--- config.mk ---
export PLATFORM = asap7
export DESIGN_NAME = sevensegments_sched
export DESIGN_NICKNAME = d
export VERILOG_FILES = /design/src/rtl/sevensegments_pkg.sv /design/src/rtl/sevensegments_hex_enc.sv /design/src/rtl/sevensegments_sched.sv
export SDC_FILE = /design/constraint.sdc
export NUM_CORES = 1
export LEC_CHECK = 0
export BUFFER_PORTS_ARGS = -buffer_cell BUFx2_ASAP7_75t_R
export CORE_MARGIN = 1.5
export CORE_UTILIZATION = 53
export CORNER = WC
export CTS_CLUSTER_SIZE = 16
export DETAILED_ROUTE_END_ITERATION = 16
export PLACE_DENSITY = 0.85
export SLEW_MARGIN = 20
export SYNTH_ARGS = -nofsm -noshare
export SYNTH_HDL_FRONTEND = slang
export SYNTH_SLANG_ARGS = --single-unit
--- constraint.sdc ---
# times in ps, capacitances in fF
create_clock -name clock -period 560 [get_ports clock]
set_input_delay 56 -clock clock [delete_from_list [all_inputs] [get_ports clock]]
set_output_delay 56 -clock clock [all_outputs]
set_load 2 [all_outputs]
--- src/rtl/sevensegments_pkg.sv ---
// Shared types and constants for the seven-segment write scheduler.
package sevensegments_pkg;

  typedef enum logic [1:0] {
    StIdle,
    StIssue,
    StGap
  } state_e;

  localparam int unsigned SEG_A      = 0;
  localparam int unsigned SEG_B      = 1;
  localparam int unsigned SEG_C      = 2;
  localparam int unsigned SEG_D      = 3;
  localparam int unsigned SEG_E      = 4;
  localparam int unsigned SEG_F      = 5;
  localparam int unsigned SEG_G      = 6;
  localparam int unsigned SEG_DP_BIT = 7;

  localparam logic [7:0] SEG_BLANK = 8'h00;
  localparam logic [7:0] SEG_DP    = 8'h01 << SEG_DP_BIT;

  // Entry 0 is the rightmost element: index by hex value.
  localparam logic [15:0][7:0] SEG_HEX = {
    8'h71, 8'h79, 8'h5E, 8'h39, 8'h7C, 8'h77, 8'h6F, 8'h7F,
    8'h07, 8'h7D, 8'h6D, 8'h66, 8'h4F, 8'h5B, 8'h06, 8'h3F
  };

endpackage

--- src/rtl/sevensegments_hex_enc.sv ---
// Combinational hex digit to active-high segment byte encoder.
module sevensegments_hex_enc
  import sevensegments_pkg::*;
(
  input  logic [3:0] value,
  input  logic       dp,
  input  logic       blank,
  output logic [7:0] seg
);

  always_comb begin
    seg = SEG_HEX[value] | (dp ? SEG_DP : SEG_BLANK);
    if (blank) seg = SEG_BLANK;
  end

endmodule

--- src/rtl/sevensegments_sched.sv ---
// Round-robin write scheduler feeding single-digit updates and clears to the display port.
module sevensegments_sched
  import sevensegments_pkg::*;
#(
  parameter int unsigned GAP = 4
) (
  input  logic        clock,
  input  logic        reset,
  input  logic        req0_valid,
  output logic        req0_ready,
  input  logic [2:0]  req0_digit,
  input  logic [3:0]  req0_value,
  input  logic        req0_dp,
  input  logic        req0_blank,
  input  logic        req1_valid,
  output logic        req1_ready,
  input  logic [2:0]  req1_digit,
  input  logic [3:0]  req1_value,
  input  logic        req1_dp,
  input  logic        req1_blank,
  input  logic        clear,
  output logic        start_port,
  output logic [63:0] val,
  output logic [63:0] mask,
  output logic        busy
);

  localparam int unsigned CntW = (GAP > 1) ? $clog2(GAP) : 1;

  state_e          state_q, state_d;
  logic [CntW-1:0] cnt_q, cnt_d;
  logic            rr_q, rr_d;
  logic            clr_pend_q, clr_pend_d;
  logic [63:0]     val_q, val_d, mask_q, mask_d;

  logic       idle, clr_now, any_valid, sel1, xfer;
  logic [2:0] g_digit;
  logic [3:0] g_value;
  logic       g_dp, g_blank;
  logic [7:0] g_seg;

  assign idle      = (state_q == StIdle);
  assign clr_now   = clear | clr_pend_q;
  assign any_valid = req0_valid | req1_valid;
  // rr names the preferred requester; the other wins only when it is idle.
  assign sel1      = rr_q ? req1_valid : ~req0_valid;

  assign req0_ready = ~reset & idle & ~clr_now & any_valid & ~sel1;
  assign req1_ready = ~reset & idle & ~clr_now & any_valid & sel1;
  assign xfer       = req0_ready | req1_ready;

  assign g_digit = sel1 ? req1_digit : req0_digit;
  assign g_value = sel1 ? req1_value : req0_value;
  assign g_dp    = sel1 ? req1_dp    : req0_dp;
  assign g_blank = sel1 ? req1_blank : req0_blank;

  sevensegments_hex_enc u_hex_enc (
    .value (g_value),
    .dp    (g_dp),
    .blank (g_blank),
    .seg   (g_seg)
  );

  always_comb begin
    state_d    = state_q;
    cnt_d      = cnt_q;
    rr_d       = rr_q;
    clr_pend_d = clr_pend_q;
    val_d      = val_q;
    mask_d     = mask_q;
    unique case (state_q)
      StIdle: begin
        if (clr_now) begin
          val_d      = '0;
          mask_d     = '1;
          clr_pend_d = 1'b0;
          state_d    = StIssue;
        end else if (xfer) begin
          val_d   = 64'(g_seg) << {g_digit, 3'b000};
          mask_d  = 64'hFF << {g_digit, 3'b000};
          rr_d    = ~sel1;
          state_d = StIssue;
        end
      end
      StIssue: begin
        if (clear) clr_pend_d = 1'b1;
        if (GAP > 0) begin
          cnt_d   = CntW'(GAP - 1);
          state_d = StGap;
        end else begin
          state_d = StIdle;
        end
      end
      StGap: begin
        if (clear) clr_pend_d = 1'b1;
        if (cnt_q == '0) state_d = StIdle;
        else             cnt_d   = cnt_q - 1'b1;
      end
      default: state_d = StIdle;
    endcase
  end

  always_ff @(posedge clock or posedge reset) begin
    if (reset) begin
      state_q    <= StIdle;
      cnt_q      <= '0;
      rr_q       <= 1'b0;
      clr_pend_q <= 1'b0;
      val_q      <= '0;
      mask_q     <= '0;
    end else begin
      state_q    <= state_d;
      cnt_q      <= cnt_d;
      rr_q       <= rr_d;
      clr_pend_q <= clr_pend_d;
      val_q      <= val_d;
      mask_q     <= mask_d;
    end
  end

  // Decoding from state keeps the strobe asynchronous to reset.
  assign start_port = (state_q == StIssue);
  assign val        = start_port ? val_q  : '0;
  assign mask       = start_port ? mask_q : '0;
  assign busy       = ~idle | clr_pend_q;

endmodule

==> flow_summary.ini, run 1 <==
[sta]
setup_viol = 0
finalClockSkew_ps = 8.03
setup_tns_ps = 0
slew_headroom = 0.357
tightest_slew_ps = 206
fin_crit_ps = 540
fmax_mhz = 1850
finalHoldViolCount = 0
fin_crit_sh = 0.963
rsz0062_at_grt = false
slew_violations = 0

[routing]
top_layer = M5
first_pass_iters = 4
drt_iter0_markers = 186
dr_wl_m4_um = 185
wl_m2_um = 492
num_vias = 4964
post_drt_wl_per_cell_um = 2.11
drcViolationCount = 0
dr_wl_m3_um = 746
wl_um = 1490
ant_nets = 0
viasPerCell = 7.02

[placement]
place.gp.congestion = 0.522
hpwl_um = 1180
io_buffers = 154

[setup_path]
critPathKind = reg -> reg
cp-start-kind = register
worstPathArrival_ps = 596
crit_required_ps = 617
r2r-start = rr_q$_DFFE_PP0P_
end_kind = register
rrSetupSlack_ps = 20
cp_max_fo = 11
r2r_end = val_q[22]$_DFFE_PP0P_
rr_worst_depth = 8

[clocking]
cts.path.max_buffers = 2
cts.sinks = 78
hold_buffers = 0
cts_tree = built
root_buffer = BUFx4
path_clk_slew_ps = 40
cts_max_level = 3
numCtsBuffers = 9
clock_latency_ps = 93

[hold_path]
min_path_type = in -> async

[yosys]
ys_async_sr_fraction = 1.00
syn-cell-area_um2 = 67.0
ys_seq_elements = 78
yosysWarnings = 1
postSynthAreaPerCell_um2 = 0.141
ys_seq_area_frac = 0.441
ys.flop_type = DFFASRHQNx1
synth_cell_types = 31
synthCells = 476

[cells_and_area]
layout_commonest_cell = BUFx2
fin_nets = 643
diodes = 0
syn_to_final_growth_pct = 17.1
drive_above_1_share = 0.362
layout_common_cells = 160 x BUFx2, 78 x DFFASRHQNx1, 78 x TIEHIx1
post-route-util = 0.631

[pwr]
powerDensity_mw_per_mm2 = 6420
p_leak_uw = 0.853
vdd_drop_max_uv = 4920

[floorplanning]
start_util = 0.539
design.die.area_um2 = 203
die_h_um = 14.2
dieWidth_um = 14.2
num_rows = 41
ios = 155
core_um2 = 124

[job]
cap_violations = 0

[global_route]
grt_pass1_vias = 4405
grt_max_degree = 45
grt_pass1_wl_um = 2240
overflow = 0
grt_use_total = 0.0855

[outcome]
run_status = finished, final reports clean
-- per-stage QoR --
step           setup WS (ps)  cells  cell area [um^2]  total power (uW)  hold slack (ps)
5_1_grt                 2.75    707              78.5               522             11.2
6_report                20.5    707              78.5               504             10.5
3_5_place_dp            15.4    690              76.6               422             84.7
3_3_place_gp            32.1    690              76.6               416             84.6
4_1_cts                 6.77    706              78.3               502             12.4
2_1_floorplan           54.8    553              70.4               393             81.2
-- area by class of cell --
type	count	area [um^2]
Tap cell	82	2.39
Clock buffer	12	1.40
Multi-Input combinational cell	260	27.9
Sequential cell	78	29.6
Tie cell	78	3.41
Clock inverter	4	0.335
Fill cell	601	45.8
Inverter	29	1.33
Timing Repair Buffer	164	12.1
-- cells by family (layout without fill, tap and decap cells) --
| family | count (synthesis) | after routing | synth area share |
|---|---|---|---|
| fa+ha+maj | 2 | 2 | 0.00391 |
| other cells | 1 | 78 | 0.000652 |
| compound gates | 116 | 116 | 0.221 |
| buf+inv | 137 | 209 | 0.142 |
| xor+xnor | 2 | 2 | 0.00478 |
| simple gates | 140 | 140 | 0.186 |
| flops | 78 | 78 | 0.441 |
-- what timing repair did --
item | CTS | global route
gates resized for setup | 0 | 4
setup buffers | 0 | 1
setup endpoints to repair | 0 | 98
-- power by group --
group	switching (uW)	total, uW	internal (uW)	leakage [uW]
Sequential	13.3	121	107	0.153
Clock	44.3	82.8	38.4	0.0296
Combinational	201	300	99.1	0.671
Total	258	504	245	0.853
-- cells in the mapped netlist (2+ instances only) --
cell          n  area, um^2
AND2x2        4       0.350
AND3x1       31        2.71
AO21x1       13        1.14
AO221x1       2       0.292
AO32x1       16        1.87
AOI21x1      14        1.63
BUFx2        96        7.00
BUFx3        10       0.875
DFFASRHQNx1  78        29.6
INVx1        29        1.27
MAJx2         2       0.262
NAND2x1       9       0.787
NOR2x1       71        6.21
OA211x2      14        1.63
OA21x2        4       0.408
OAI21x1       2       0.233
OAI22x1      48        7.00
OR2x2        13        1.14
OR3x1         4       0.350
OR4x1         4       0.408
XOR2x2        2       0.321
-- routing by layer --
metal / GRT usage / vias up
M4: 0.0266 / 78
M3: 0.181 / 419
M2: 0.184 / 2696
M6: 0 / 0
M1: - / 1771
M5: 0.0253 / 0
M7: 0 / -
-- critical path: stages (launching register included) --
cell	delay [ps]
DFFASRHQNx1	91
BUFx3	43
OR2x6	50
NAND2x1	30
BUFx2	56
AOI21x1	45
AND3x1	36
OR4x1	108
OAI22x1	39
-- registers in the layout, summed over array words and instances (netlist names) --
name / flops
clr_pend_q: 1
cnt_q: 2
mask_q: 8
rr_q: 1
state_q: 2
val_q: 64
-- how the worst max path moves through the flow --
stage | start | to | slack, ps | cells past startpoint
floorplan | rr_q$_DFFE_PP0P_ | val_q[15]$_DFFE_PP0P_ | 55 | 9
global placement | rr_q$_DFFE_PP0P_ | val_q[52]$_DFFE_PP0P_ | 32 | 7
detailed placement | rr_q$_DFFE_PP0P_ | val_q[9]$_DFFE_PP0P_ | 15 | 7
CTS | rr_q$_DFFE_PP0P_ | val_q[13]$_DFFE_PP0P_ | 7 | 7
global route | state_q[0]$_DFFE_PP0P_ | mask[7] | 3 | 5
finish | rr_q$_DFFE_PP0P_ | val_q[22]$_DFFE_PP0P_ | 20 | 8
Note: power is estimated with default switching activity, not from simulation.
==> inputs of run 2 (changes only) <==
--- a/config.mk
+++ b/config.mk
@@ -6,8 +6,10 @@
 export NUM_CORES = 1
 export LEC_CHECK = 0
 export BUFFER_PORTS_ARGS = -buffer_cell BUFx2_ASAP7_75t_R
+export CELL_PAD_IN_SITES_DETAIL_PLACEMENT = 2
+export CELL_PAD_IN_SITES_GLOBAL_PLACEMENT = 2
 export CORE_MARGIN = 1.5
-export CORE_UTILIZATION = 53
+export CORE_UTILIZATION = 34
 export CORNER = WC
 export CTS_CLUSTER_SIZE = 16
 export DETAILED_ROUTE_END_ITERATION = 16
==> run 2 against run 1 <==
Routed wire length up 20%. Sequential share of layout area is 0.56 points lower. Final area up 1.5%. Clock power decreased by 5.4%. Sequential power about the same. Worst hold slack improved by 10 ps. Sequential cell count is the same. Combinational power rose by 2%. Non-clock buffer count increased by 4. Clock skew down 2.6 ps. Die area rose by 43%. Critical path depth fell by 3. Critical path type is now reg -> out. Critical endpoint is now mask[34]. Highest routed layer unchanged.
==> flow_summary.ini, run 2 (synthesized netlist as in run 1, its figures left out) <==
[floorplanning]
die_h_um = 17.0
num_rows = 51
ios = 155
core_um2 = 193
dieWidth_um = 17.0
start_util = 0.348
design.die.area_um2 = 290

[global_route]
grt_pass1_wl_um = 2710
overflow = 0
grt_max_degree = 53
grt_use_total = 0.0738
grt_pass1_vias = 4713

[cells_and_area]
fin_nets = 647
largest_register = val_q
layout_commonest_cell = BUFx2
largest_register_ffs = 64
layout_common_cells = 163 x BUFx2, 78 x DFFASRHQNx1, 78 x TIEHIx1
post-route-util = 0.414
drive_above_1_share = 0.365
diodes = 0
reg_top3 = val_q (64), mask_q (8)
syn_to_final_growth_pct = 18.9

[setup_path]
rrSetupSlack_ps = 19
crit_end = mask[34]
cp-start-kind = register
critPathKind = reg -> out
r2r_end = val_q[20]$_DFFE_PP0P_
worstPathArrival_ps = 486
r2r-start = rr_q$_DFFE_PP0P_
cp-startpoint = state_q[0]$_DFFE_PP0P_
cp_max_fo = 23
end_kind = output pin
rr_worst_depth = 7
crit_required_ps = 504

[clocking]
root_buffer = BUFx4
path_clk_slew_ps = 36
clock_latency_ps = 94
cts.sinks = 78
cts_max_level = 3
cts_tree = built
cts.path.max_buffers = 2
numCtsBuffers = 9

[routing]
num_vias = 4948
wl_um = 1780
drt_iter0_markers = 121
first_pass_iters = 3
ant_nets = 0
viasPerCell = 6.78
post_drt_wl_per_cell_um = 2.44
drcViolationCount = 0

[sta]
final.setup.worst_slack_ps = 17.8
rsz0062_at_grt = true
tightest_slew_ps = 170
finalHoldViolCount = 0
finalClockSkew_ps = 5.44
setup_viol = 0
fmax_mhz = 1840
setup_tns_ps = 0
slew_headroom = 0.469
fin_crit_ps = 542
fin_crit_sh = 0.968
slew_violations = 0
whs_ps = 20.6

[outcome]
run_status = finished, final reports clean

[pwr]
p_leak_uw = 0.866
powerDensity_mw_per_mm2 = 6330
vdd_drop_max_uv = 2150
p_total_uw = 505

[hold_path]
min_path_type = in -> reg

[placement]
io_buffers = 154
hpwl_um = 1420
place.gp.congestion = 0.538
dp_slack_ps = 16.9

[job]
cap_violations = 0
[run 2: worst min path at each step]
stage / start / endpoint / slack (ps) / depth (start not counted)
detailed placement: cnt_q[1]$_DFFE_PP0P_ / cnt_q[1]$_DFFE_PP0P_ / 86 / 1
finish: clear / clr_pend_q$_DFFE_PP0P_ / 21 / 3
global placement: cnt_q[1]$_DFFE_PP0P_ / cnt_q[1]$_DFFE_PP0P_ / 84 / 1
CTS: clear / clr_pend_q$_DFFE_PP0P_ / 18 / 3
floorplan: cnt_q[1]$_DFFE_PP0P_ / cnt_q[1]$_DFFE_PP0P_ / 81 / 1
global route: clear / clr_pend_q$_DFFE_PP0P_ / 13 / 3
[run 2: through the flow]
| step | area, um^2 | instances |
|---|---|---|
| floorplan | 70.4 | 553 |
| detailed placement | 77.3 | 710 |
| global placement | 77.3 | 710 |
| finish | 79.7 | 730 |
| global route | 79.7 | 730 |
| CTS | 78.8 | 725 |
[run 2: repair_timing]
action,in CTS,in global routing
setup buffers,0,1
endpoints found under the hold margin,0,5
endpoints found under the setup margin,0,79
hold buffers,0,2
resized for setup,0,1
[run 2: layer usage]
metal,wire length (um),vias to the layer above,track usage
M4,195,76,0.0287
M7,0,-,0
M5,60,0,0.0207
M3,892,325,0.154
M2,634,2769,0.157
M6,0,0,0
M1,-,1778,-
[run 2: where the power goes]
part / switching (uW) / leakage, uW / internal [uW]
sequential: 14.2 / 0.153 / 107
clock: 46.1 / 0.0258 / 32.2
combinational: 204 / 0.688 / 100
total: 264 / 0.866 / 240
[run 2: area by class of cell]
type                            count  area (um^2)
Inverter                           29         1.34
Clock inverter                      4        0.394
Fill cell                        1211          113
Tap cell                          102         2.97
Multi-Input combinational cell    260         27.9
Clock buffer                       11         1.17
Tie cell                           78         3.41
Timing Repair Buffer              168         12.9
Sequential cell                    78         29.6
[run 2: worst max-delay path: stages (launching register included)]
cell and delay (ps):
DFFASRHQNx1 118, INVx1 35, NAND2x1 28, BUFx3 81
NOR2x1 70, BUFx2 55
==> inputs of run 3 (changes only) <==
--- a/config.mk
+++ b/config.mk
@@ -14,6 +14,7 @@
 export CTS_CLUSTER_SIZE = 16
 export DETAILED_ROUTE_END_ITERATION = 16
 export PLACE_DENSITY = 0.85
+export REMOVE_ABC_BUFFERS = 1
 export SLEW_MARGIN = 20
 export SYNTH_ARGS = -nofsm -noshare
 export SYNTH_HDL_FRONTEND = slang
==> run 3 against run 2 <==
Clock power is 10% higher. Clock skew is 2.0 ps higher. Sequential cell count is the same. Count of clock-buffer cells in the layout did not move. Critical path type is now reg -> reg. Critical endpoint is now val_q[57]$_DFFE_PP0P_.
==> flow_summary.ini, run 3 (synthesized netlist as in run 1, its figures left out) <==
[setup_path]
r2r-start = rr_q$_DFFE_PP0P_
crit_required_ps = 619
end_kind = register
cp_max_fo = 11
critPathKind = reg -> reg
r2r_end = val_q[57]$_DFFE_PP0P_
worstPathArrival_ps = 600
rr_worst_depth = 8
rrSetupSlack_ps = 20
cp-start-kind = register

[sta]
fin_crit_ps = 540
slew_headroom = 0.446
finalHoldViolCount = 0
fmax_mhz = 1850
tightest_slew_ps = 177
fin_crit_sh = 0.965
rsz0062_at_grt = false
whs_ps = 19.3
finalClockSkew_ps = 7.39
slew_violations = 0
setup_viol = 0

[clocking]
clock_latency_ps = 96
cts_max_level = 3
path_clk_slew_ps = 41
numCtsBuffers = 9
cts.sinks = 78
root_buffer = BUFx4
cts.path.max_buffers = 2
cts_tree = built

[pwr]
powerDensity_mw_per_mm2 = 6470
p_leak_uw = 0.872
vdd_drop_max_uv = 2030

[floorplanning]
dieWidth_um = 17.0
num_rows = 51
start_util = 0.348
core_um2 = 193
design.die.area_um2 = 290
die_h_um = 17.0
ios = 155

[routing]
post_drt_wl_per_cell_um = 2.52
first_pass_iters = 4
wl_um = 1850
drcViolationCount = 0
viasPerCell = 6.76
drt_iter0_markers = 98
ant_nets = 0
num_vias = 4963

[global_route]
grt_pass1_wl_um = 2750
grt_pass1_vias = 4750
grt_max_degree = 57
overflow = 0
grt_use_total = 0.0756

[placement]
place.gp.congestion = 0.546
placedCellCount = 711
hpwl_um = 1440
io_buffers = 154
dpl_cell_area_um2 = 77.3

[hold_path]
worstHoldEndpoint = clr_pend_q$_DFFE_PP0P_
hold_depth = 3
min_path_type = in -> reg
worstHoldStart = clear

[cells_and_area]
final_area_um2 = 80.3
drive_above_1_share = 0.369
reg_top3 = val_q (64), mask_q (8)
diodes = 0
syn_to_final_growth_pct = 19.8
final_cells = 734
largest_register = val_q
largest_register_ffs = 64
layout_common_cells = 164 x BUFx2, 78 x DFFASRHQNx1, 78 x TIEHIx1
fin_nets = 650
layout_commonest_cell = BUFx2

[outcome]
run_status = finished, final reports clean

[job]
cap_violations = 0
-- run 3: cell types whose count changed in the layout (fill, tap and decap cells not counted), sizes merged --
| cell | before | now |
|---|---|---|
| CKINVDC | 0 | 1 |
| BUF | 179 | 182 |
-- run 3: layer usage --
| metal | global-route usage | wire length [um] | up-vias |
|---|---|---|---|
| M7 | 0 | 0 | - |
| M6 | 0 | 0 | 0 |
| M5 | 0.0247 | 66 | 0 |
| M4 | 0.0243 | 187 | 79 |
| M3 | 0.154 | 914 | 338 |
| M2 | 0.165 | 682 | 2761 |
| M1 | - | - | 1785 |
-- run 3: power breakdown --
part	total [uW]	switching, uW	internal, uW
registers	120	12.9	107
logic	313	210	102
clock network	86.5	49.0	37.5
total	519	271	247
-- run 3: worst max path at each step --
stage               cells after the start  slack [ps]              startpoint               endpoint
detailed placement                      6          14        rr_q$_DFFE_PP0P_  val_q[22]$_DFFE_PP0P_
CTS                                     6           9        rr_q$_DFFE_PP0P_  val_q[22]$_DFFE_PP0P_
finish                                  8          20        rr_q$_DFFE_PP0P_  val_q[57]$_DFFE_PP0P_
floorplan                               2        -424  state_q[1]$_DFFE_PP0P_                mask[0]
global route                            8           8        rr_q$_DFFE_PP0P_  val_q[57]$_DFFE_PP0P_
global placement                        6          30        rr_q$_DFFE_PP0P_  val_q[22]$_DFFE_PP0P_
-- run 3: through the flow --
stage / util / setup TNS [ps] / power [uW] / setup slack [ps]
final: 0.417 / 0 / 519 / 19.6
after global routing: 0.417 / 0 / 541 / 8.26
after CTS: 0.412 / 0 / 518 / 8.53
after detailed placement: 0.402 / 0 / 433 / 14.2
after global placement: 0.402 / 0 / 425 / 29.8
after floorplan: - / -55230 / 328 / -424
-- run 3: what timing repair did --
| item | CTS | global route |
|---|---|---|
| hold buffers | 0 | 2 |
| setup buffers | 0 | 3 |
| setup endpoints to repair | 0 | 81 |
| endpoints found under the hold margin | 0 | 11 |
| gates resized for setup | 0 | 1 |
-- run 3: area by class of cell --
type                       instances  area [um^2]
fill                            1192          112
sequential                        78         29.6
multi-input combinational        260         27.9
timing repair buffer             171         13.1
tie                               78         3.41
tap                              102         2.97
inverter                          29         1.34
clock buffer                      11         1.30
clock inverter                     5        0.700
-- run 3: worst max-delay path, cell delays in order, from the launching register on --
cell	delay, ps
DFFASRHQNx1	92
BUFx3	43
OR2x6	51
NAND2x1	50
BUFx2	61
AO21x1	56
NAND2x1	47
OR2x2	68
OAI22x1	31
